### src/rtl/keypad_scanner_pkg.sv
// -----------------------------------------------------------------------------
// keypad_scanner_pkg
//   Shared definitions for the 4x4 keypad scanner: matrix geometry, FSM state
//   encoding and small helpers for deriving counter widths and key codes.
// -----------------------------------------------------------------------------
package keypad_scanner_pkg;

    localparam int NUM_ROWS = 4;
    localparam int NUM_COLS = 4;
    localparam int NUM_KEYS = NUM_ROWS * NUM_COLS;
    localparam int KEY_W    = $clog2(NUM_KEYS);

    typedef enum logic [1:0] {
        ST_IDLE = 2'd0,
        ST_SCAN = 2'd1,
        ST_EVAL = 2'd2
    } state_t;

    // Last value of the per-column step counter.
    function automatic int calc_step_max(input int clk_hz, input int rate_hz);
        return clk_hz / rate_hz - 1;
    endfunction

    // Bits needed to hold 0..max_val (never less than one bit).
    function automatic int cnt_width(input int max_val);
        return (max_val < 1) ? 1 : $clog2(max_val + 1);
    endfunction

    // Snapshot bits are laid out col*4+row; key codes are row*4+col.
    function automatic logic [KEY_W-1:0] snap_idx_to_code(input logic [KEY_W-1:0] idx);
        return {idx[1:0], idx[3:2]};
    endfunction

    // Index of the set bit of a one-hot vector.
    function automatic logic [KEY_W-1:0] onehot_index(input logic [NUM_KEYS-1:0] v);
        logic [KEY_W-1:0] idx;
        idx = '0;
        for (int i = 0; i < NUM_KEYS; i++) begin
            if (v[i]) idx = idx | KEY_W'(i);
        end
        return idx;
    endfunction

endpackage

### src/rtl/keypad_scanner_flex_counter.sv
// -----------------------------------------------------------------------------
// flex_counter
//   Free-running modulo counter 0..MAX_COUNT with a one-cycle rollover pulse.
//   Ports:
//     clk_i       clock, rising edge
//     rst_ni      asynchronous active-low reset
//     clear_i     synchronous clear (dominates count_en_i)
//     count_en_i  advance the counter
//     rollover_o  high in the cycle the counter wraps from MAX_COUNT to 0
// -----------------------------------------------------------------------------
module flex_counter #(
    parameter int MAX_COUNT = 3,
    parameter int WIDTH     = 2
) (
    input  logic clk_i,
    input  logic rst_ni,
    input  logic clear_i,
    input  logic count_en_i,
    output logic rollover_o
);

    localparam logic [WIDTH-1:0] LAST = WIDTH'(MAX_COUNT);

    logic [WIDTH-1:0] r_count;

    always_ff @(posedge clk_i or negedge rst_ni) begin
        if (!rst_ni) begin
            r_count <= '0;
        end else if (clear_i) begin
            r_count <= '0;
        end else if (count_en_i) begin
            r_count <= (r_count == LAST) ? '0 : r_count + 1'b1;
        end
    end

    assign rollover_o = count_en_i && !clear_i && (r_count == LAST);

endmodule

### src/rtl/keypad_scanner.sv
// -----------------------------------------------------------------------------
// keypad_scanner
//   Scans a 4x4 active-low key matrix one column at a time, debounces whole
//   scans and delivers single-key presses through a valid/ready handshake.
//   Ports:
//     clk_i          clock, rising edge
//     rst_ni         asynchronous active-low reset
//     scan_en_i      scanning enable; low forces idle and clears scan state
//     rows_i[3:0]    row sense lines, active-low, asynchronous
//     cols_o[3:0]    column drives, active-low, at most one low
//     key_code_o     key index row*4+col of the delivered key
//     key_valid_o    key_code_o holds an undelivered key
//     key_ready_i    consumer accepts key_code_o
//     key_pressed_o  debounced state has at least one key down
//     overrun_o      one-cycle pulse when a key event is dropped
// -----------------------------------------------------------------------------
module keypad_scanner
    import keypad_scanner_pkg::*;
#(
    parameter int CLOCK_FREQ_HZ  = 100_000_000,
    parameter int SCAN_RATE_HZ   = 1000,
    parameter int DEBOUNCE_SCANS = 4
) (
    input  logic                clk_i,
    input  logic                rst_ni,
    input  logic                scan_en_i,
    input  logic [NUM_ROWS-1:0] rows_i,
    output logic [NUM_COLS-1:0] cols_o,
    output logic [KEY_W-1:0]    key_code_o,
    output logic                key_valid_o,
    input  logic                key_ready_i,
    output logic                key_pressed_o,
    output logic                overrun_o
);

    localparam int STEP_MAX = calc_step_max(CLOCK_FREQ_HZ, SCAN_RATE_HZ);
    localparam int STEP_W   = cnt_width(STEP_MAX);
    localparam int STAB_W   = cnt_width(DEBOUNCE_SCANS);
    localparam logic [STAB_W-1:0] STAB_MAX = STAB_W'(DEBOUNCE_SCANS);

    logic [NUM_ROWS-1:0] r_rows_meta, r_rows_sync;
    state_t              r_state, w_state_next;
    logic [1:0]          r_col;
    logic [NUM_KEYS-1:0] r_snap, r_prev, r_deb;
    logic [STAB_W-1:0]   r_stable, w_stable_next;
    logic [NUM_KEYS-1:0] w_deb_next;
    logic                w_tick, w_step_clr, w_event;
    logic [KEY_W-1:0]    r_code;
    logic                r_valid, r_pressed, r_ovr;
    logic [NUM_COLS-1:0] w_cols;

    // Row synchronizer
    always_ff @(posedge clk_i or negedge rst_ni) begin
        if (!rst_ni) begin
            r_rows_meta <= '0;
            r_rows_sync <= '0;
        end else begin
            r_rows_meta <= rows_i;
            r_rows_sync <= r_rows_meta;
        end
    end

    // Held at zero in IDLE so the first column gets a full step after entry.
    assign w_step_clr = !scan_en_i || (r_state == ST_IDLE);

    flex_counter #(
        .MAX_COUNT (STEP_MAX),
        .WIDTH     (STEP_W)
    ) u_step (
        .clk_i      (clk_i),
        .rst_ni     (rst_ni),
        .clear_i    (w_step_clr),
        .count_en_i (scan_en_i),
        .rollover_o (w_tick)
    );

    // FSM state register
    always_ff @(posedge clk_i or negedge rst_ni) begin
        if (!rst_ni) r_state <= ST_IDLE;
        else         r_state <= w_state_next;
    end

    // FSM next state and column drive
    always_comb begin
        w_state_next = r_state;
        w_cols       = '1;
        case (r_state)
            ST_IDLE: begin
                if (scan_en_i) w_state_next = ST_SCAN;
            end
            ST_SCAN: begin
                w_cols = ~(NUM_COLS'(1) << r_col);
                if (!scan_en_i)                  w_state_next = ST_IDLE;
                else if (w_tick && r_col == 2'd3) w_state_next = ST_EVAL;
            end
            ST_EVAL: begin
                // Column has already wrapped to 0; EVAL overlaps its first cycle.
                w_cols = ~(NUM_COLS'(1) << r_col);
                if (!scan_en_i) w_state_next = ST_IDLE;
                else            w_state_next = ST_SCAN;
            end
            default: w_state_next = ST_IDLE;
        endcase
    end

    assign cols_o = w_cols;

    // Debounce: count consecutive identical full scans
    always_comb begin
        if (r_snap == r_prev)
            w_stable_next = (r_stable == STAB_MAX) ? r_stable : r_stable + 1'b1;
        else
            w_stable_next = STAB_W'(1);
    end

    assign w_deb_next = (r_state == ST_EVAL && w_stable_next == STAB_MAX) ? r_snap : r_deb;

    // Only a transition from nothing pressed to exactly one key is an event.
    assign w_event = scan_en_i && (r_state == ST_EVAL) && (r_deb == '0) && $onehot(w_deb_next);

    // Scan datapath
    always_ff @(posedge clk_i or negedge rst_ni) begin
        if (!rst_ni) begin
            r_col    <= '0;
            r_snap   <= '0;
            r_prev   <= '0;
            r_stable <= '0;
            r_deb    <= '0;
        end else if (!scan_en_i) begin
            r_col    <= '0;
            r_snap   <= '0;
            r_prev   <= '0;
            r_stable <= '0;
            r_deb    <= '0;
        end else begin
            if (r_state == ST_SCAN && w_tick) begin
                r_snap[{r_col, 2'b00} +: NUM_ROWS] <= ~r_rows_sync;
                r_col <= r_col + 1'b1;
            end
            if (r_state == ST_EVAL) begin
                r_stable <= w_stable_next;
                r_prev   <= r_snap;
                r_deb    <= w_deb_next;
            end
        end
    end

    // Output handshake; survives scan_en_i dropping.
    always_ff @(posedge clk_i or negedge rst_ni) begin
        if (!rst_ni) begin
            r_code    <= '0;
            r_valid   <= 1'b0;
            r_pressed <= 1'b0;
            r_ovr     <= 1'b0;
        end else begin
            r_ovr     <= 1'b0;
            r_pressed <= |r_deb;
            if (w_event) begin
                if (r_valid && !key_ready_i) begin
                    r_ovr <= 1'b1;
                end else begin
                    r_valid <= 1'b1;
                    r_code  <= snap_idx_to_code(onehot_index(w_deb_next));
                end
            end else if (r_valid && key_ready_i) begin
                r_valid <= 1'b0;
            end
        end
    end

    assign key_code_o    = r_code;
    assign key_valid_o   = r_valid;
    assign key_pressed_o = r_pressed;
    assign overrun_o     = r_ovr;

endmodule

### config.mk
export PLATFORM = asap7
export DESIGN_NAME = keypad_scanner
export DESIGN_NICKNAME = d
export VERILOG_FILES = /design/src/rtl/keypad_scanner_pkg.sv /design/src/rtl/keypad_scanner_flex_counter.sv /design/src/rtl/keypad_scanner.sv
export SDC_FILE = /design/constraint.sdc
export NUM_CORES = 1
export LEC_CHECK = 0
export ABC_CLOCK_PERIOD_IN_PS = 960
export BUFFER_PORTS_ARGS = -buffer_cell BUFx4_ASAP7_75t_R
export CORE_AREA = 1 1 13.5 13.7
export CORNER = WC
export DETAILED_ROUTE_END_ITERATION = 10
export DIE_AREA = 0 0 14.5 14.7
export GPL_TIMING_DRIVEN = 0
export PLACE_DENSITY = 0.69
export REMOVE_ABC_BUFFERS = 1
export SLEW_MARGIN = 15
export SYNTH_ARGS = -nofsm -noshare
export SYNTH_HDL_FRONTEND = slang
export SYNTH_SLANG_ARGS = --single-unit
### constraint.sdc
# times in ps, capacitances in fF
create_clock -name clk_i -period 960 [get_ports clk_i]
set_input_delay 48 -clock clk_i [delete_from_list [all_inputs] [get_ports clk_i]]
set_output_delay 48 -clock clk_i [all_outputs]
set_load 2 [all_outputs]
### asap7_excerpts/config.mk
# Some lines of asap7/config.mk
# A value set with ?= is a default, which the design's own settings replace.
export DONT_USE_CELLS          = *x1p*_ASAP7* *xp*_ASAP7*
export DONT_USE_CELLS          += SDF* ICG*
export IO_PLACER_H             ?= M4
export IO_PLACER_V             ?= M5
export PLACE_DENSITY ?= 0.60
export MIN_ROUTING_LAYER       ?= M2
export MIN_CLK_ROUTING_LAYER   ?= M4
export MAX_ROUTING_LAYER       ?= M7
### asap7_excerpts/tech.lef
# Some lines of asap7/lef/asap7_tech_1x_201209.lef
LAYER M2
  TYPE ROUTING ;
  DIRECTION HORIZONTAL ;
  WIDTH 0.018 ;
  PITCH 0.045 0.036 ;
END M2
LAYER M3
  TYPE ROUTING ;
  DIRECTION VERTICAL ;
  PITCH 0.036 ;
  WIDTH 0.018 ;
END M3
LAYER M4
  TYPE ROUTING ;
  DIRECTION HORIZONTAL ;
  PITCH 0.048 ;
  WIDTH 0.024 ;
END M4
LAYER M5
  TYPE ROUTING ;
  DIRECTION VERTICAL ;
  PITCH 0.048 ;
  WIDTH 0.024 ;
END M5
LAYER M6
  TYPE ROUTING ;
  DIRECTION HORIZONTAL ;
  PITCH 0.064 ;
  WIDTH 0.032 ;
END M6
LAYER M7
  TYPE ROUTING ;
  DIRECTION VERTICAL ;
  PITCH 0.064 ;
  WIDTH 0.032 ;
  TYPE ROUTING ;
  DIRECTION VERTICAL ;
END M7
# Some lines of asap7/lef/asap7sc7p5t_28_R_1x_220121a.lef
SITE asap7sc7p5t
  CLASS CORE ;
  SIZE 0.054 BY 0.270 ;
END asap7sc7p5t
### asap7_excerpts/setRC.tcl
# Some lines of asap7/setRC.tcl
# kohm/um and fF/um, for estimates until the routed wires are extracted.
set_layer_rc -layer M2 -resistance 4.62311E-02 -capacitance 1.84542E-01
set_layer_rc -layer M3 -resistance 3.63251E-02 -capacitance 1.53955E-01
set_layer_rc -layer M4 -resistance 2.03083E-02 -capacitance 1.89434E-01
set_layer_rc -layer M5 -resistance 1.93005E-02 -capacitance 1.71593E-01
set_layer_rc -layer M6 -resistance 1.18619E-02 -capacitance 1.76146E-01
set_layer_rc -layer M7 -resistance 1.25311E-02 -capacitance 1.47030E-01
set_wire_rc -signal -resistance 3.23151E-02 -capacitance 1.73323E-01
set_wire_rc -clock -resistance 5.13971E-02 -capacitance 1.44549E-01
### asap7_excerpts/cells.lib
/* Parts of the Liberty data used for synthesis and timing (excerpt, values as in the source). It
   holds, for a selection of cell families, the type with the most total area after synthesis (run
   1). Some cells of the worst setup path after synthesis (run 1) are included. Delay tables are
   given for some arcs of that path. Of an arc's conditions, only those that set its delay on the
   path are kept. Units and nominal conditions, the same in each file, are given once. Other cells,
   attributes and tables are omitted. */
/* asap7/lib/NLDM/asap7sc7p5t_AO_RVT_SS_nldm_211120.lib.gz */
library (asap7sc7p5t_AO_RVT_SS_nldm_211120) {
  delay_model : table_lookup;
  capacitive_load_unit (1,ff);
  leakage_power_unit : "1pW";
  time_unit : "1ps";
  voltage_unit : "1V";
  nom_temperature : 100;
  nom_voltage : 0.63;
  operating_conditions (PVT_0P63V_100C) {
    process : 1;
    temperature : 100;
    voltage : 0.63;
  }
  lu_table_template (delay_template_7x7_x1) {
    variable_1 : input_net_transition;
    variable_2 : total_output_net_capacitance;
  }
  cell (AOI22x1_ASAP7_75t_R) {
    area : 0.1458;
    pin (Y) {
      direction : output;
      function : "(!A1 * !B1) + (!A1 * !B2) + (!A2 * !B1) + (!A2 * !B2)";
      timing () {
        related_pin : "A1";
        timing_sense : negative_unate;
        timing_type : combinational;
        when : "(A2 * !B1 * B2)";
        cell_rise (delay_template_7x7_x1) {
          index_1 ("5, 10, 20, 40, 80, 160, 320");
          index_2 ("0.72, 1.44, 2.88, 5.76, 11.52, 23.04, 46.08");
          values ( \
            "17.2742, 21.9177, 31.1115, 49.3842, 85.856, 158.702, 304.295", \
            "18.8055, 23.3565, 32.6331, 50.8771, 87.3144, 160.15, 305.73", \
            "21.8193, 26.3063, 35.6388, 53.8869, 90.3274, 163.263, 308.695", \
            "27.6632, 32.8458, 42.0359, 60.189, 96.748, 169.423, 314.976", \
            "35.5309, 42.4672, 54.0501, 73.5766, 109.783, 182.52, 327.27", \
            "45.859, 54.9639, 70.2303, 95.7654, 136.29, 208.494, 353.598", \
            "59.8455, 71.6074, 91.6521, 125.277, 178.517, 261.093, 405.627" \
          );
        }
      }
    }
    pin (A1) {
      direction : input;
      capacitance : 0.987656;
    }
    pin (A2) {
      direction : input;
      capacitance : 1.12209;
    }
    pin (B1) {
      direction : input;
      capacitance : 0.901128;
    }
    pin (B2) {
      direction : input;
      capacitance : 1.03835;
    }
  }
}
/* asap7/lib/NLDM/asap7sc7p5t_OA_RVT_SS_nldm_211120.lib.gz */
library (asap7sc7p5t_OA_RVT_SS_nldm_211120) {
  cell (OAI22x1_ASAP7_75t_R) {
    area : 0.1458;
    leakage_power () {
      value : 2409.13;
    }
    pin (Y) {
      direction : output;
      function : "(!A1 * !A2) + (!B1 * !B2)";
    }
    pin (A1) {
      direction : input;
      capacitance : 0.986373;
    }
    pin (A2) {
      direction : input;
      capacitance : 1.12479;
    }
    pin (B1) {
      direction : input;
      capacitance : 0.900174;
    }
    pin (B2) {
      direction : input;
      capacitance : 1.03847;
    }
  }
}
/* asap7/lib/NLDM/asap7sc7p5t_SEQ_RVT_SS_nldm_220123.lib */
library (asap7sc7p5t_SEQ_RVT_SS_nldm_220123) {
  cell (DFFASRHQNx1_ASAP7_75t_R) {
    area : 0.37908;
    leakage_power () {
      value : 4004.39;
    }
    pin (QN) {
      direction : output;
      function : "IQN";
    }
    pin (CLK) {
      direction : input;
      capacitance : 0.433982;
    }
    pin (D) {
      direction : input;
      capacitance : 0.527811;
    }
    pin (RESETN) {
      direction : input;
      capacitance : 0.704025;
    }
    pin (SETN) {
      direction : input;
      capacitance : 1.02641;
    }
    ff (IQN,IQNN) {
      clear : "!SETN";
      clocked_on : "CLK";
      next_state : "!D";
      preset : "!RESETN";
    }
  }
}
/* asap7/lib/NLDM/asap7sc7p5t_SIMPLE_RVT_SS_nldm_211120.lib.gz */
library (asap7sc7p5t_SIMPLE_RVT_SS_nldm_211120) {
  lu_table_template (delay_template_7x7_x1) {
    variable_1 : input_net_transition;
    variable_2 : total_output_net_capacitance;
  }
  cell (AND5x2_ASAP7_75t_R) {
    area : 0.2916;
    pin (Y) {
      direction : output;
      function : "(A * B * C * D * E)";
      timing () {
        related_pin : "C";
        timing_sense : positive_unate;
        timing_type : combinational;
        cell_rise (delay_template_7x7_x1) {
          index_1 ("5, 10, 20, 40, 80, 160, 320");
          index_2 ("5.76, 11.52, 23.04, 46.08, 92.16, 184.32, 368.64");
          values ( \
            "70.9554, 91.6468, 129.632, 203.747, 351.38, 646.402, 1236.32", \
            "72.3468, 93.0266, 131.027, 205.138, 352.777, 647.787, 1237.71", \
            "74.7982, 95.4919, 133.48, 207.583, 355.227, 650.216, 1240.16", \
            "79.0701, 99.7352, 137.756, 211.866, 359.515, 654.555, 1244.45", \
            "86.6662, 107.408, 145.431, 219.548, 367.184, 662.217, 1252.13", \
            "98.04, 119.258, 157.772, 232.202, 379.734, 674.775, 1264.7", \
            "113.651, 135.331, 174.222, 248.987, 397.139, 692.167, 1282.02" \
          );
        }
      }
    }
    pin (A) {
      direction : input;
      capacitance : 0.930814;
    }
    pin (B) {
      direction : input;
      capacitance : 0.885103;
    }
    pin (C) {
      direction : input;
      capacitance : 0.912315;
    }
    pin (D) {
      direction : input;
      capacitance : 0.881985;
    }
    pin (E) {
      direction : input;
      capacitance : 0.86807;
    }
  }
  cell (OR4x1_ASAP7_75t_R) {
    area : 0.10206;
    pin (Y) {
      direction : output;
      function : "(A) + (B) + (C) + (D)";
      timing () {
        related_pin : "A";
        timing_sense : positive_unate;
        timing_type : combinational;
        cell_fall (delay_template_7x7_x1) {
          index_1 ("5, 10, 20, 40, 80, 160, 320");
          index_2 ("0.72, 1.44, 2.88, 5.76, 11.52, 23.04, 46.08");
          values ( \
            "50.1902, 56.5222, 66.5801, 83.3008, 112.865, 169.198, 280.721", \
            "50.6596, 56.9817, 67.0799, 83.7848, 113.391, 169.679, 281.2", \
            "52.3696, 58.6737, 68.78, 85.5284, 115.071, 171.416, 282.938", \
            "57.2389, 63.5329, 73.6193, 90.342, 119.919, 176.262, 287.793", \
            "67.2633, 73.7112, 83.9587, 100.724, 130.36, 186.675, 298.191", \
            "81.4114, 87.9599, 98.5347, 115.88, 146.335, 202.887, 314.39", \
            "102.339, 109.308, 120.295, 138.114, 168.306, 225.757, 337.953" \
          );
        }
      }
    }
    pin (A) {
      direction : input;
      capacitance : 0.553988;
    }
    pin (B) {
      direction : input;
      capacitance : 0.50988;
    }
    pin (C) {
      direction : input;
      capacitance : 0.505853;
    }
    pin (D) {
      direction : input;
      capacitance : 0.524946;
    }
  }
  cell (XOR2x2_ASAP7_75t_R) {
    area : 0.16038;
    leakage_power () {
      value : 3291.53;
    }
    pin (Y) {
      direction : output;
      function : "(A * !B) + (!A * B)";
    }
    pin (A) {
      direction : input;
      capacitance : 0.847255;
    }
    pin (B) {
      direction : input;
      capacitance : 0.901156;
    }
  }
}
* Word-level counts from Yosys, hierarchy flattened
Index checks and enable logic that the tools add are counted.
Word-level totals: bits of input ports 8, logic and storage cells 129, flip-flop bits (word level) 87
Operators by class: bitwise operators 3, shifts and indexed selects 3, equal/unequal tests 13, reduce and logical (&&, ||, !) cells 23, $add $sub $neg 19, multiplexer cells 55
Operator list (count):
- 2-to-1 mux 16 bit | 7
- 2-to-1 mux 4 bit | 21
- 2-to-1 mux 17 bit | 3
- 2-to-1 mux 3 bit | 8
- adder 17 x 1 -> 17 bit (second input constant) | 1
- == test 17 bit (second input constant) | 1
- adder 1 x 1 -> 2 bit | 8
- bitwise mux 16 bit | 1
- == test 16 bit | 1
- zero test 16 bit | 1
- OR reduction 16 bit | 1
- variable shift 4 x 6 -> 16 bit (first input constant) | 1
- variable part select 4 x 6 -> 16 bit | 1
- 2-to-1 mux 2 bit | 7
- adder 2 x 2 -> 3 bit | 4
- logical AND 1 bit | 10
- adder 3 x 3 -> 4 bit | 2
- NOT 4 bit | 2
- 2-to-1 mux 1 bit | 7
- == test 3 bit (second input constant) | 2
- negator 4 -> 6 bit | 1
- case mux 2 bit (3 select lines) | 1
- AND reduction 2 bit | 3
- adder 4 x 4 -> 5 bit | 1
- 15 further kinds | 21

* Longest topological paths before layout
Gate-level depths: netlist (run 1).
word-level depth 36, depth in mapped cells 16

* Modules after synthesis
From an unflattened synthesis (run 1), not the netlist that was laid out.
Unflattened totals: cells, all modules 542, area total of the unflattened synthesis 79.869 µm²
Modules (own cells, without submodules):
- keypad_scanner | times used 1, area an instance 65.100 µm², cells each 441, seq. area each 26.536 µm²
- flex_counter | times used 1, area an instance 14.770 µm², cells each 101, seq. area each 6.444 µm²

* Worst setup path after synthesis (run 1)
Ideal clock, no wire load.
path type reg2reg, start point register r_snap[13], end point register r_code[0], in the netlist key_code_o[0], arrival 851.0 ps, buffers on the path 3, cell stages (with the launch flop) 17, path slack 96.0 ps, data required time 947.0 ps, period minus slack after synthesis 864.0 ps, path through DFFASRHQNx1 BUFx6f XOR2x1 OR4x1 OR5x1 BUFx6f OR4x1 BUFx6f AOI22x1 XNOR2x2 XOR2x1 XNOR2x2 XOR2x1 AO221x1 AND5x2 AND4x2 NOR2x2
Between the ends: cells in the longest elaborated chain, start to end 25, elaborated cells on any way between the ends 43
RTL lines:
- start, declared | line keypad_scanner.sv:44 | logic [NUM_KEYS-1:0] r_snap, r_prev, r_deb;
- start signal, assigned by index | line keypad_scanner.sv:137 | r_snap[{r_col, 2'b00} +: NUM_ROWS] <= ~r_rows_sync;
- == test 16 bit | line keypad_scanner.sv:110 | if (r_snap == r_prev)
- 2-to-1 mux 3 bit | line keypad_scanner.sv:110
- == test 3 bit | line keypad_scanner.sv:116 | assign w_deb_next = (r_state == ST_EVAL && w_stable_next == STAB_MAX) ? r_snap : r_deb;
- logical AND 1 bit | line keypad_scanner.sv:116
- 2-to-1 mux 16 bit (*) | line keypad_scanner.sv:116
- 2-to-1 mux 3 bit | line keypad_scanner_pkg.sv:39 | if (v[i]) idx = idx | KEY_W'(i);
- 2-to-1 mux 4 bit (2 in a row)
- 2-to-1 mux 3 bit | line keypad_scanner_pkg.sv:39
- 2-to-1 mux 4 bit (2 in a row)
- 2-to-1 mux 3 bit | line keypad_scanner_pkg.sv:39
- 2-to-1 mux 4 bit | line keypad_scanner.sv:159 | if (r_valid && !key_ready_i) begin
- 2-to-1 mux 4 bit | line keypad_scanner.sv:158 | if (w_event) begin
- 2-to-1 mux 3 bit | line keypad_scanner_pkg.sv:39
- 2-to-1 mux 4 bit (3 in a row) | line keypad_scanner_pkg.sv:39
- 2-to-1 mux 4 bit | line keypad_scanner.sv:159
- 2-to-1 mux 4 bit | line keypad_scanner.sv:158
- 2-to-1 mux 4 bit (5 in a row) | line keypad_scanner_pkg.sv:39
- end signal, assigned | line keypad_scanner.sv:163 | r_code <= snap_idx_to_code(onehot_index(w_deb_next));
- end, declared | line keypad_scanner.sv:48 | logic [KEY_W-1:0] r_code;
Mark *: on every way between the ends. The rest lies on a longest branch, timed or not. The select of a mux whose other input is x is not followed. A chain may end at the register's enable or synchronous reset.

* Worst setup path in the final report (run 1)
start point register r_snap[9], end point register r_code[2], in the netlist key_code_o[2]
Between the ends: cells in the longest elaborated chain, start to end 32, elaborated cells on any way between the ends 50
RTL lines (line):
- == test 16 bit | keypad_scanner.sv:110
- 2-to-1 mux 3 bit | keypad_scanner.sv:110
- == test 3 bit | keypad_scanner.sv:116
- logical AND 1 bit | keypad_scanner.sv:116
- 2-to-1 mux 16 bit (*) | keypad_scanner.sv:116
- 2-to-1 mux 1 bit | keypad_scanner_pkg.sv:39
- 2-to-1 mux 2 bit | keypad_scanner_pkg.sv:39
- 2-to-1 mux 4 bit (2 in a row)
- (+9 left out)
- 2-to-1 mux 3 bit | keypad_scanner_pkg.sv:39
- 2-to-1 mux 4 bit | keypad_scanner.sv:159
- 2-to-1 mux 4 bit | keypad_scanner.sv:158
- 2-to-1 mux 3 bit | keypad_scanner_pkg.sv:39
- 2-to-1 mux 4 bit (3 in a row) | keypad_scanner_pkg.sv:39
- 2-to-1 mux 4 bit | keypad_scanner.sv:159
- 2-to-1 mux 4 bit | keypad_scanner.sv:158
- 2-to-1 mux 4 bit (5 in a row) | keypad_scanner_pkg.sv:39
Marks and branches as above.

* Use of the excerpt's cells after synthesis (run 1)
Cells by type:
- DFFASRHQNx1 | count 87, total area 32.980 µm²
- OAI22x1 | count 32, total area 4.666 µm²
- XOR2x2 | count 21, total area 3.368 µm²
- OR4x1 | count 8, total area 0.816 µm²
- AND5x2 | count 1, total area 0.292 µm²
- AOI22x1 | count 2, total area 0.292 µm²
- other types (30) | count 288, total area 26.171 µm²
- all cells | count 439, total area 68.584 µm²

* Slew, load and delay along the worst setup path after synthesis (run 1)
Ideal clock, no wire load.
Launch: path type reg2reg, launch clock arrival 0.0 ps
Arc by arc:
- DFFASRHQNx1 | arc CLK -> QN, edge in and out rise -> fall, input transition 0.0 ps, load 1.12 fF, arc delay 83.7 ps, output arrival 83.7 ps
- BUFx6f | arc A -> Y, edge in and out fall -> fall, input transition 40.5 ps, load 5.93 fF, arc delay 39.4 ps, output arrival 123.1 ps
- XOR2x1 | arc A -> Y, edge in and out fall -> fall, input transition 17.9 ps, load 0.52 fF, arc delay 37.1 ps, output arrival 160.1 ps
- OR4x1 | arc D -> Y, edge in and out fall -> fall, input transition 24.0 ps, load 0.48 fF, arc delay 58.3 ps, output arrival 218.4 ps
- OR5x1 | arc A -> Y, edge in and out fall -> fall, input transition 19.9 ps, load 1.12 fF, arc delay 64.7 ps, output arrival 283.1 ps
- BUFx6f | arc A -> Y, edge in and out fall -> fall, input transition 30.6 ps, load 6.77 fF, arc delay 36.9 ps, output arrival 320.0 ps
- OR4x1 | arc A -> Y, edge in and out fall -> fall, input transition 19.0 ps, load 1.12 fF, arc delay 55.7 ps, output arrival 375.6 ps
- BUFx6f | arc A -> Y, edge in and out fall -> fall, input transition 27.0 ps, load 4.91 fF, arc delay 33.6 ps, output arrival 409.2 ps
- AOI22x1 | arc A1 -> Y, edge in and out fall -> rise, input transition 15.8 ps, load 1.41 fF, arc delay 24.9 ps, output arrival 434.1 ps
- XNOR2x2 | arc A -> Y, edge in and out rise -> fall, input transition 38.9 ps, load 1.85 fF, arc delay 63.4 ps, output arrival 497.5 ps
- XOR2x1 | arc A -> Y, edge in and out fall -> fall, input transition 21.0 ps, load 2.65 fF, arc delay 46.1 ps, output arrival 543.6 ps
- XNOR2x2 | arc B -> Y, edge in and out fall -> rise, input transition 41.4 ps, load 2.37 fF, arc delay 56.1 ps, output arrival 599.6 ps
- XOR2x1 | arc B -> Y, edge in and out rise -> rise, input transition 26.9 ps, load 2.05 fF, arc delay 41.4 ps, output arrival 641.0 ps
- AO221x1 | arc A2 -> Y, edge in and out rise -> rise, input transition 41.8 ps, load 1.42 fF, arc delay 52.7 ps, output arrival 693.7 ps
- AND5x2 | arc C -> Y, edge in and out rise -> rise, input transition 30.9 ps, load 5.87 fF, arc delay 77.5 ps, output arrival 771.2 ps
- AND4x2 | arc B -> Y, edge in and out rise -> rise, input transition 55.8 ps, load 1.93 fF, arc delay 64.5 ps, output arrival 835.7 ps
- NOR2x2 | arc B -> Y, edge in and out rise -> fall, input transition 30.3 ps, load 0.52 fF, arc delay 15.4 ps, output arrival 851.0 ps
End of the path: arrival 851.0 ps, data required time 947.0 ps, path slack 96.0 ps

==> results of run 1 <==
==> power by group through the flow <==
| stage | Combinational [W] | Sequential (W) | Clock, W |
|---|---|---|---|
| 6_report | 0.00000930 | 0.0000487 | 0.0000483 |
| 5_1_grt | 0.00000992 | 0.0000487 | 0.0000518 |
| 4_1_cts | 0.00000842 | 0.0000487 | 0.0000490 |
| 3_5_place_dp | 0.00000782 | 0.0000502 | 0 |
| 3_3_place_gp | 0.00000750 | 0.0000502 | 0 |
| 2_1_floorplan | 0.00000480 | 0.0000501 | 0 |
==> repair_timing <==
action,CTS,global route
setup buffers,4,2
cloned,0,1
setup endpoints to repair,4,4
hold buffers,11,2
endpoints found under the hold margin,21,23
resized for setup,1,1
pin swaps,1,1
==> area by class of cell <==
class                           instances  area [sq um]
Clock buffer                           12          1.24
Clock inverter                          4         0.365
Fill cell                             772          76.7
Inverter                               46          2.01
Multi-Input combinational cell        266          30.5
Sequential cell                        87          33.0
Tap cell                               92          2.68
Tie cell                               87          3.81
Timing Repair Buffer                   45          4.67
==> worst max-delay path by stage <==
stage / start / end / slack, ps / cells after the start
global placement: r_snap[13] / key_code_o[2] / -37 / 13
floorplan: r_snap[13] / key_code_o[2] / 23 / 13
finish: r_snap[9] / key_code_o[2] / 22 / 13
CTS: r_snap[6] / key_code_o[2] / 20 / 13
global route: r_snap[9] / key_code_o[2] / 4 / 13
detailed placement: r_snap[13] / key_code_o[0] / -44 / 13
==> per-stage QoR <==
step	instances	area, sq um	setup TNS, ps	power (W)
after CTS	632	77.1	0	0.000106
after detailed placement	601	74.4	-140	0.0000581
after global placement	595	73.6	-113	0.0000577
final	639	78.2	0	0.000106
after global routing	639	78.2	0	0.000110
after floorplan	485	69.1	0	0.0000549
==> cell families (layout without fill, tap and decap cells) <==
kind of cell	count (synthesis)	count (layout)
AND/OR/NAND/NOR	133	134
other	1	87
AO/OA/AOI/OAI	97	97
flip-flops	87	87
buffers and inverters	86	107
XOR/XNOR	35	35
==> worst max-delay path, cell delays in order (launching register included) <==
cell and delay, ps:
DFFASRHQNx1 118, XOR2x2 54, OR4x1 60, OR5x1 116, OR4x2 107, AOI22x1 41, XNOR2x2 68, XOR2x1 47
XNOR2x2 55, XOR2x1 43, AO221x1 56, AND5x2 81, AND4x2 67, NOR2x2 16
==> registers in the layout, indices dropped and copies added (netlist names) <==
register and flops:
key_code_o 4, key_pressed_o 1, key_valid_o 1, overrun_o 1
r_col 2, r_deb 16, r_prev 16, r_rows_meta 4
r_rows_sync 4, r_snap 16, r_stable 3, r_state 2
u_step.r_count 17
==> layout by cell type, fill, tap and decap left out, types with 5 or more instances in the layout <==
master,n
AND4x1,8
AO32x1,18
TIEHIx1,87
OR3x1,16
BUFx4,26
OAI22x1,32
NAND2x1,24
OA21x2,11
XOR2x1,5
AO21x1,16
AND3x1,21
DFFASRHQNx1,87
OR2x2,8
XNOR2x2,9
OR4x1,7
INVx1,46
XOR2x2,21
AND2x2,25
BUFx2,21
NOR2x1,9
==> routing by layer <==
layer  wire length (um)  GRT usage (%)  vias up
M1                    -              -     1626
M2                  464           16.3     2543
M3                  618           14.4      193
M4                   83           1.66       28
M5                   20           2.03        0
M6                    0              0        0
M7                    0              0        -
==> reports/results.ini, run 1 <==
[synthesis]
ys_warn_count=1
avgSynthCellArea_sq_um=0.156
netlist_area_sq_um=68.6
synth-compound-area-share_pct=17.3
synth_cells=439
synth-simple-area-share_pct=18.6
synth_comb_area_leader=simple AND/OR/NAND/NOR gates
yosys-top-cells-count=DFFASRHQNx1, INVx1, BUFx2
synth_top_area_share_pct=48.1
synth.most_common_cell=DFFASRHQNx1
synth_top_area_cell=DFFASRHQNx1
async_flop_share_pct=100
synthAdderAreaFrac_pct=0
ys_seq_area_share_pct=48.1
synthFlopType=DFFASRHQNx1
synth_area_leaders=DFFASRHQNx1, OAI22x1, XOR2x2, BUFx2, AND2x2
synth-xor-area-share_pct=8.29
ys_ff_latch=87
synth_cell_type_count=36

[setup_path]
crit_fanout=10
timing.rr.end=key_code_o[2]
cp.required_ps=1050
crit_path_end_kind=flop
rrSetupSlack_ps=22
reg2reg_depth=13
arrival_ps=1028
cp-start-kind=flop
critical_path_class=flop to flop
reg2reg_from=r_snap[9]

[drt]
ant_nets=0
drt-wirelength-per-cell_um=1.86
dr.first_iter.drc_count=119
vias=4390
wirelength_um=1190
dr.pass1.iters=4
avgViaCountPerCell=6.87
drc=0

[grt]
grtUsageTotal_pct=7.05
grt_max_degree=88
grt_pass1_wl_um=1950
gr-total-overflow=0
grt_pass1_vias=4035

[sta]
setup_ws_ps=22.2
worst_slew_pin_slew_ps=158
clock_skew_ps=7.11
min_period_over_period_pct=97.7
setup_violations=0
maxSlewHeadroom_pct=50.5
fmax_mhz=1070
hold_slack_ps=11.6
finalHoldViolations=0
rsz0062_at_grt=no
drv_slew=0
period_needed_ps=938

[cells_and_area]
antenna_cells=0
fin_util_pct=50.5
area_growth_pct=14.1
drive_gt1_share_pct=27.4
nets=550

[place]
dpl_worst_slack_ps=-44.4
dp.final_hpwl_um=840
gp_congestion=0.522
port_buffers=18

[worst_hold_path]
min-delay-start=rows_i[3]
hold_path_class=input pin to flop
hold_path_end=r_rows_meta[3]
hold_path_depth=3

[pwr]
power_density_nw_per_um2=1360
pwr-share-clk_pct=45.4
peakVddDrop_uv=526
pwr-share-seq_pct=45.8
swShare_pct=33.3
leakagePower_nw=854
p_int_w=0.0000700
power_switching_w=0.0000354
combPwrFrac_pct=8.8

[clock_network]
cts.reportedPaths.clkPinSlew_ps=41
worstSkewPairLatency_ps=96
cts_root_buffer=BUFx4
cts.path.max_buffers=2
cts_tree=built
cts_buffers=9
cts.htree.levels=3
clock-sinks=87

[run]
maxCapViolations=0

[die]
die_w_um=14.5
dieArea_sq_um=213
die_y_um=14.7
ios=19
core_sq_um=155
std_cell_rows=46
start_util_pct=44.3

[run_status]
outcome=complete, no violations

Note: power is estimated with default switching activity, not from simulation.
==> run 2, diff against run 1 <==
CELL_PAD_IN_SITES_DETAIL_PLACEMENT = 0   (was not set)
CELL_PAD_IN_SITES_GLOBAL_PLACEMENT = 1   (was not set)
PLACE_DENSITY = 0.79   (was 0.69)
==> run 2 against run 1 <==
  * Setup slack better by 3.7 ps
  * Via count decreased by 1.9%
  * Critical endpoint unchanged
  * Largest power group is now the clock network
  * Highest routed layer unchanged
  * Maximum frequency up 0.40%
  * Global-route usage barely moved
  * Sequential share of layout area about the same
  * Routed wire length increased by 0.59%
  * Sequential power about the same
  * Flip-flop and latch count is the same
  * Cell count down 0.63%
  * Clock power increased by 13%
==> reports/results.ini, run 2 (same netlist as run 1, synthesis figures left out) <==
[clock_network]
clock-sinks=87  ; unchanged
cts_root_buffer=BUFx4  ; unchanged
cts.htree.levels=3  ; unchanged
cts_buffers=9  ; unchanged
cts.path.max_buffers=2  ; unchanged
cts.reportedPaths.clkPinSlew_ps=38  ; was 41 ps
worstSkewPairLatency_ps=95  ; was 96 ps
cts_tree=built  ; unchanged

[drt]
vias=4308  ; was 4390
m2Wirelength_um=490  ; was 464 um
drc=0  ; unchanged
drt-wirelength-per-cell_um=1.88  ; was 1.86 um
dr.first_iter.drc_count=141  ; was 119
dr.pass1.iters=3  ; was 4
wirelength_um=1190  ; about the same
wl_m3_um=596  ; was 618 um
ant_nets=0  ; unchanged
wl_m4_um=79  ; was 83 um
avgViaCountPerCell=6.78  ; was 6.87

[die]
die_y_um=14.7  ; unchanged
dieArea_sq_um=213  ; unchanged
ios=19  ; unchanged
std_cell_rows=46  ; unchanged
core_sq_um=155  ; unchanged
start_util_pct=44.3  ; unchanged
die_w_um=14.5  ; unchanged

[sta]
setup_ws_ps=25.9  ; was 22.2 ps
drv_slew=0  ; unchanged
finalHoldViolations=0  ; unchanged
clock_skew_ps=6.37  ; was 7.11 ps
worst_slew_pin_slew_ps=154  ; was 158 ps
min_period_over_period_pct=97.3  ; was 97.7%
setup_violations=0  ; unchanged
rsz0062_at_grt=no  ; unchanged
period_needed_ps=934  ; was 938 ps
maxSlewHeadroom_pct=51.9  ; was 50.5%
fmax_mhz=1070  ; about the same

[pwr]
peakVddDrop_uv=494  ; was 526 uV
leakagePower_nw=856  ; was 854 nW
power_density_nw_per_um2=1440  ; was 1360 nW/um^2

[cells_and_area]
regMostFlops=u_step.r_count  ; unchanged
final_cells=635  ; was 639
area_growth_pct=14.1  ; about the same
layout_common_cells=DFFASRHQNx1, TIEHIx1, INVx1  ; unchanged
nets=546  ; was 550
antenna_cells=0  ; unchanged
design_area_sq_um=78.3  ; was 78.2 sq um
largest_reg_flops=17  ; unchanged
drive_gt1_share_pct=27.1  ; was 27.4%

[setup_path]
arrival_ps=1023  ; was 1028 ps
cp.required_ps=1049  ; was 1050 ps
crit_path_end_kind=flop  ; unchanged
cp-start-kind=flop  ; unchanged
reg2reg_depth=13  ; unchanged
critical_path_class=flop to flop  ; unchanged
rrSetupSlack_ps=26  ; was 22 ps
crit_fanout=10  ; unchanged

[place]
place_area_sq_um=74.3  ; was 74.4 sq um
port_buffers=18  ; unchanged
dp.final_hpwl_um=844  ; was 840 um
dpl_worst_slack_ps=-48.1  ; was -44.4 ps
gp_congestion=0.543  ; was 0.522
dpl.cell_count=600  ; was 601

[grt]
gr-total-overflow=0  ; unchanged
grt_max_degree=88  ; unchanged
grt_pass1_wl_um=1930  ; was 1950 um
grtUsageTotal_pct=7.10  ; was 7.05%
grt_pass1_vias=3969  ; was 4035

[worst_hold_path]
hold_path_class=input pin to flop  ; unchanged
hold_path_depth=3  ; unchanged

[run]
maxCapViolations=0  ; unchanged

[run_status]
outcome=complete, no violations  ; unchanged

run 2: report_power, final:
group,switching (W),leakage [nW],internal [W]
clock network,0.0000270,33.2,0.0000274
registers,0.000000622,162,0.0000479
logic,0.00000583,660,0.00000281
total,0.0000335,856,0.0000782
run 2: final timing paths:
| path | startpoint | endpoint |
|---|---|---|
| setup reg to reg | r_snap[6] | key_code_o[2] |
| hold reg to reg | r_rows_meta[1] | r_rows_sync[1] |
| min in group asynchronous | rst_ni | r_stable[1] |
| hold / removal | rows_i[3] | r_rows_meta[3] |
| max in group asynchronous | rst_ni | u_step.r_count[8] |
| setup / recovery | r_snap[6] | key_code_o[2] |
run 2: repair_timing:
item	4_1_cts	5_1_grt
setup buffers	3	0
gates resized for setup	1	2
setup endpoints to repair	4	3
pin swaps	1	1
hold buffers	10	3
gates cloned	0	1
hold endpoints to repair	8	16
run 2: cell type report:
type	count	area (sq um)
fill	766	76.7
tie	87	3.81
clock inverter	1	0.0875
clock buffer	15	1.82
tap	92	2.68
inverter	46	2.01
sequential	87	33.0
timing repair buffer	41	4.39
multi-input combinational	266	30.5
run 2: per-layer routing:
layer,GRT usage (%),part of all wire (%),vias up
M1,-,-,1619
M2,16.3,41,2500
M3,14.3,50,171
M4,1.58,6.6,18
M5,2.56,2.2,0
M6,0,0,0
M7,0,0,-
run 2: critical path, cell delays in order, from the launching register on:
cell	delay (ps)
DFFASRHQNx1	123
XOR2x2	57
OR4x1	60
OR5x2	109
OR4x2	100
AOI22x1	38
XNOR2x2	67
XOR2x1	47
XNOR2x2	58
XOR2x1	44
AO221x1	55
AND5x2	81
AND4x2	68
NOR2x2	16
run 2: stage by stage:
step | power [W] | hold WS, ps | utilization [%] | TNS (ps)
3_3_place_gp | 0.0000578 | 66.6 | 47.5 | -134
6_report | 0.000113 | 12.9 | 50.5 | 0
4_1_cts | 0.000113 | 0.868 | 49.8 | 0
2_1_floorplan | 0.0000549 | 19.8 | - | 0
5_1_grt | 0.000117 | 5.36 | 50.5 | 0
3_5_place_dp | 0.0000581 | 66.6 | 48.0 | -154
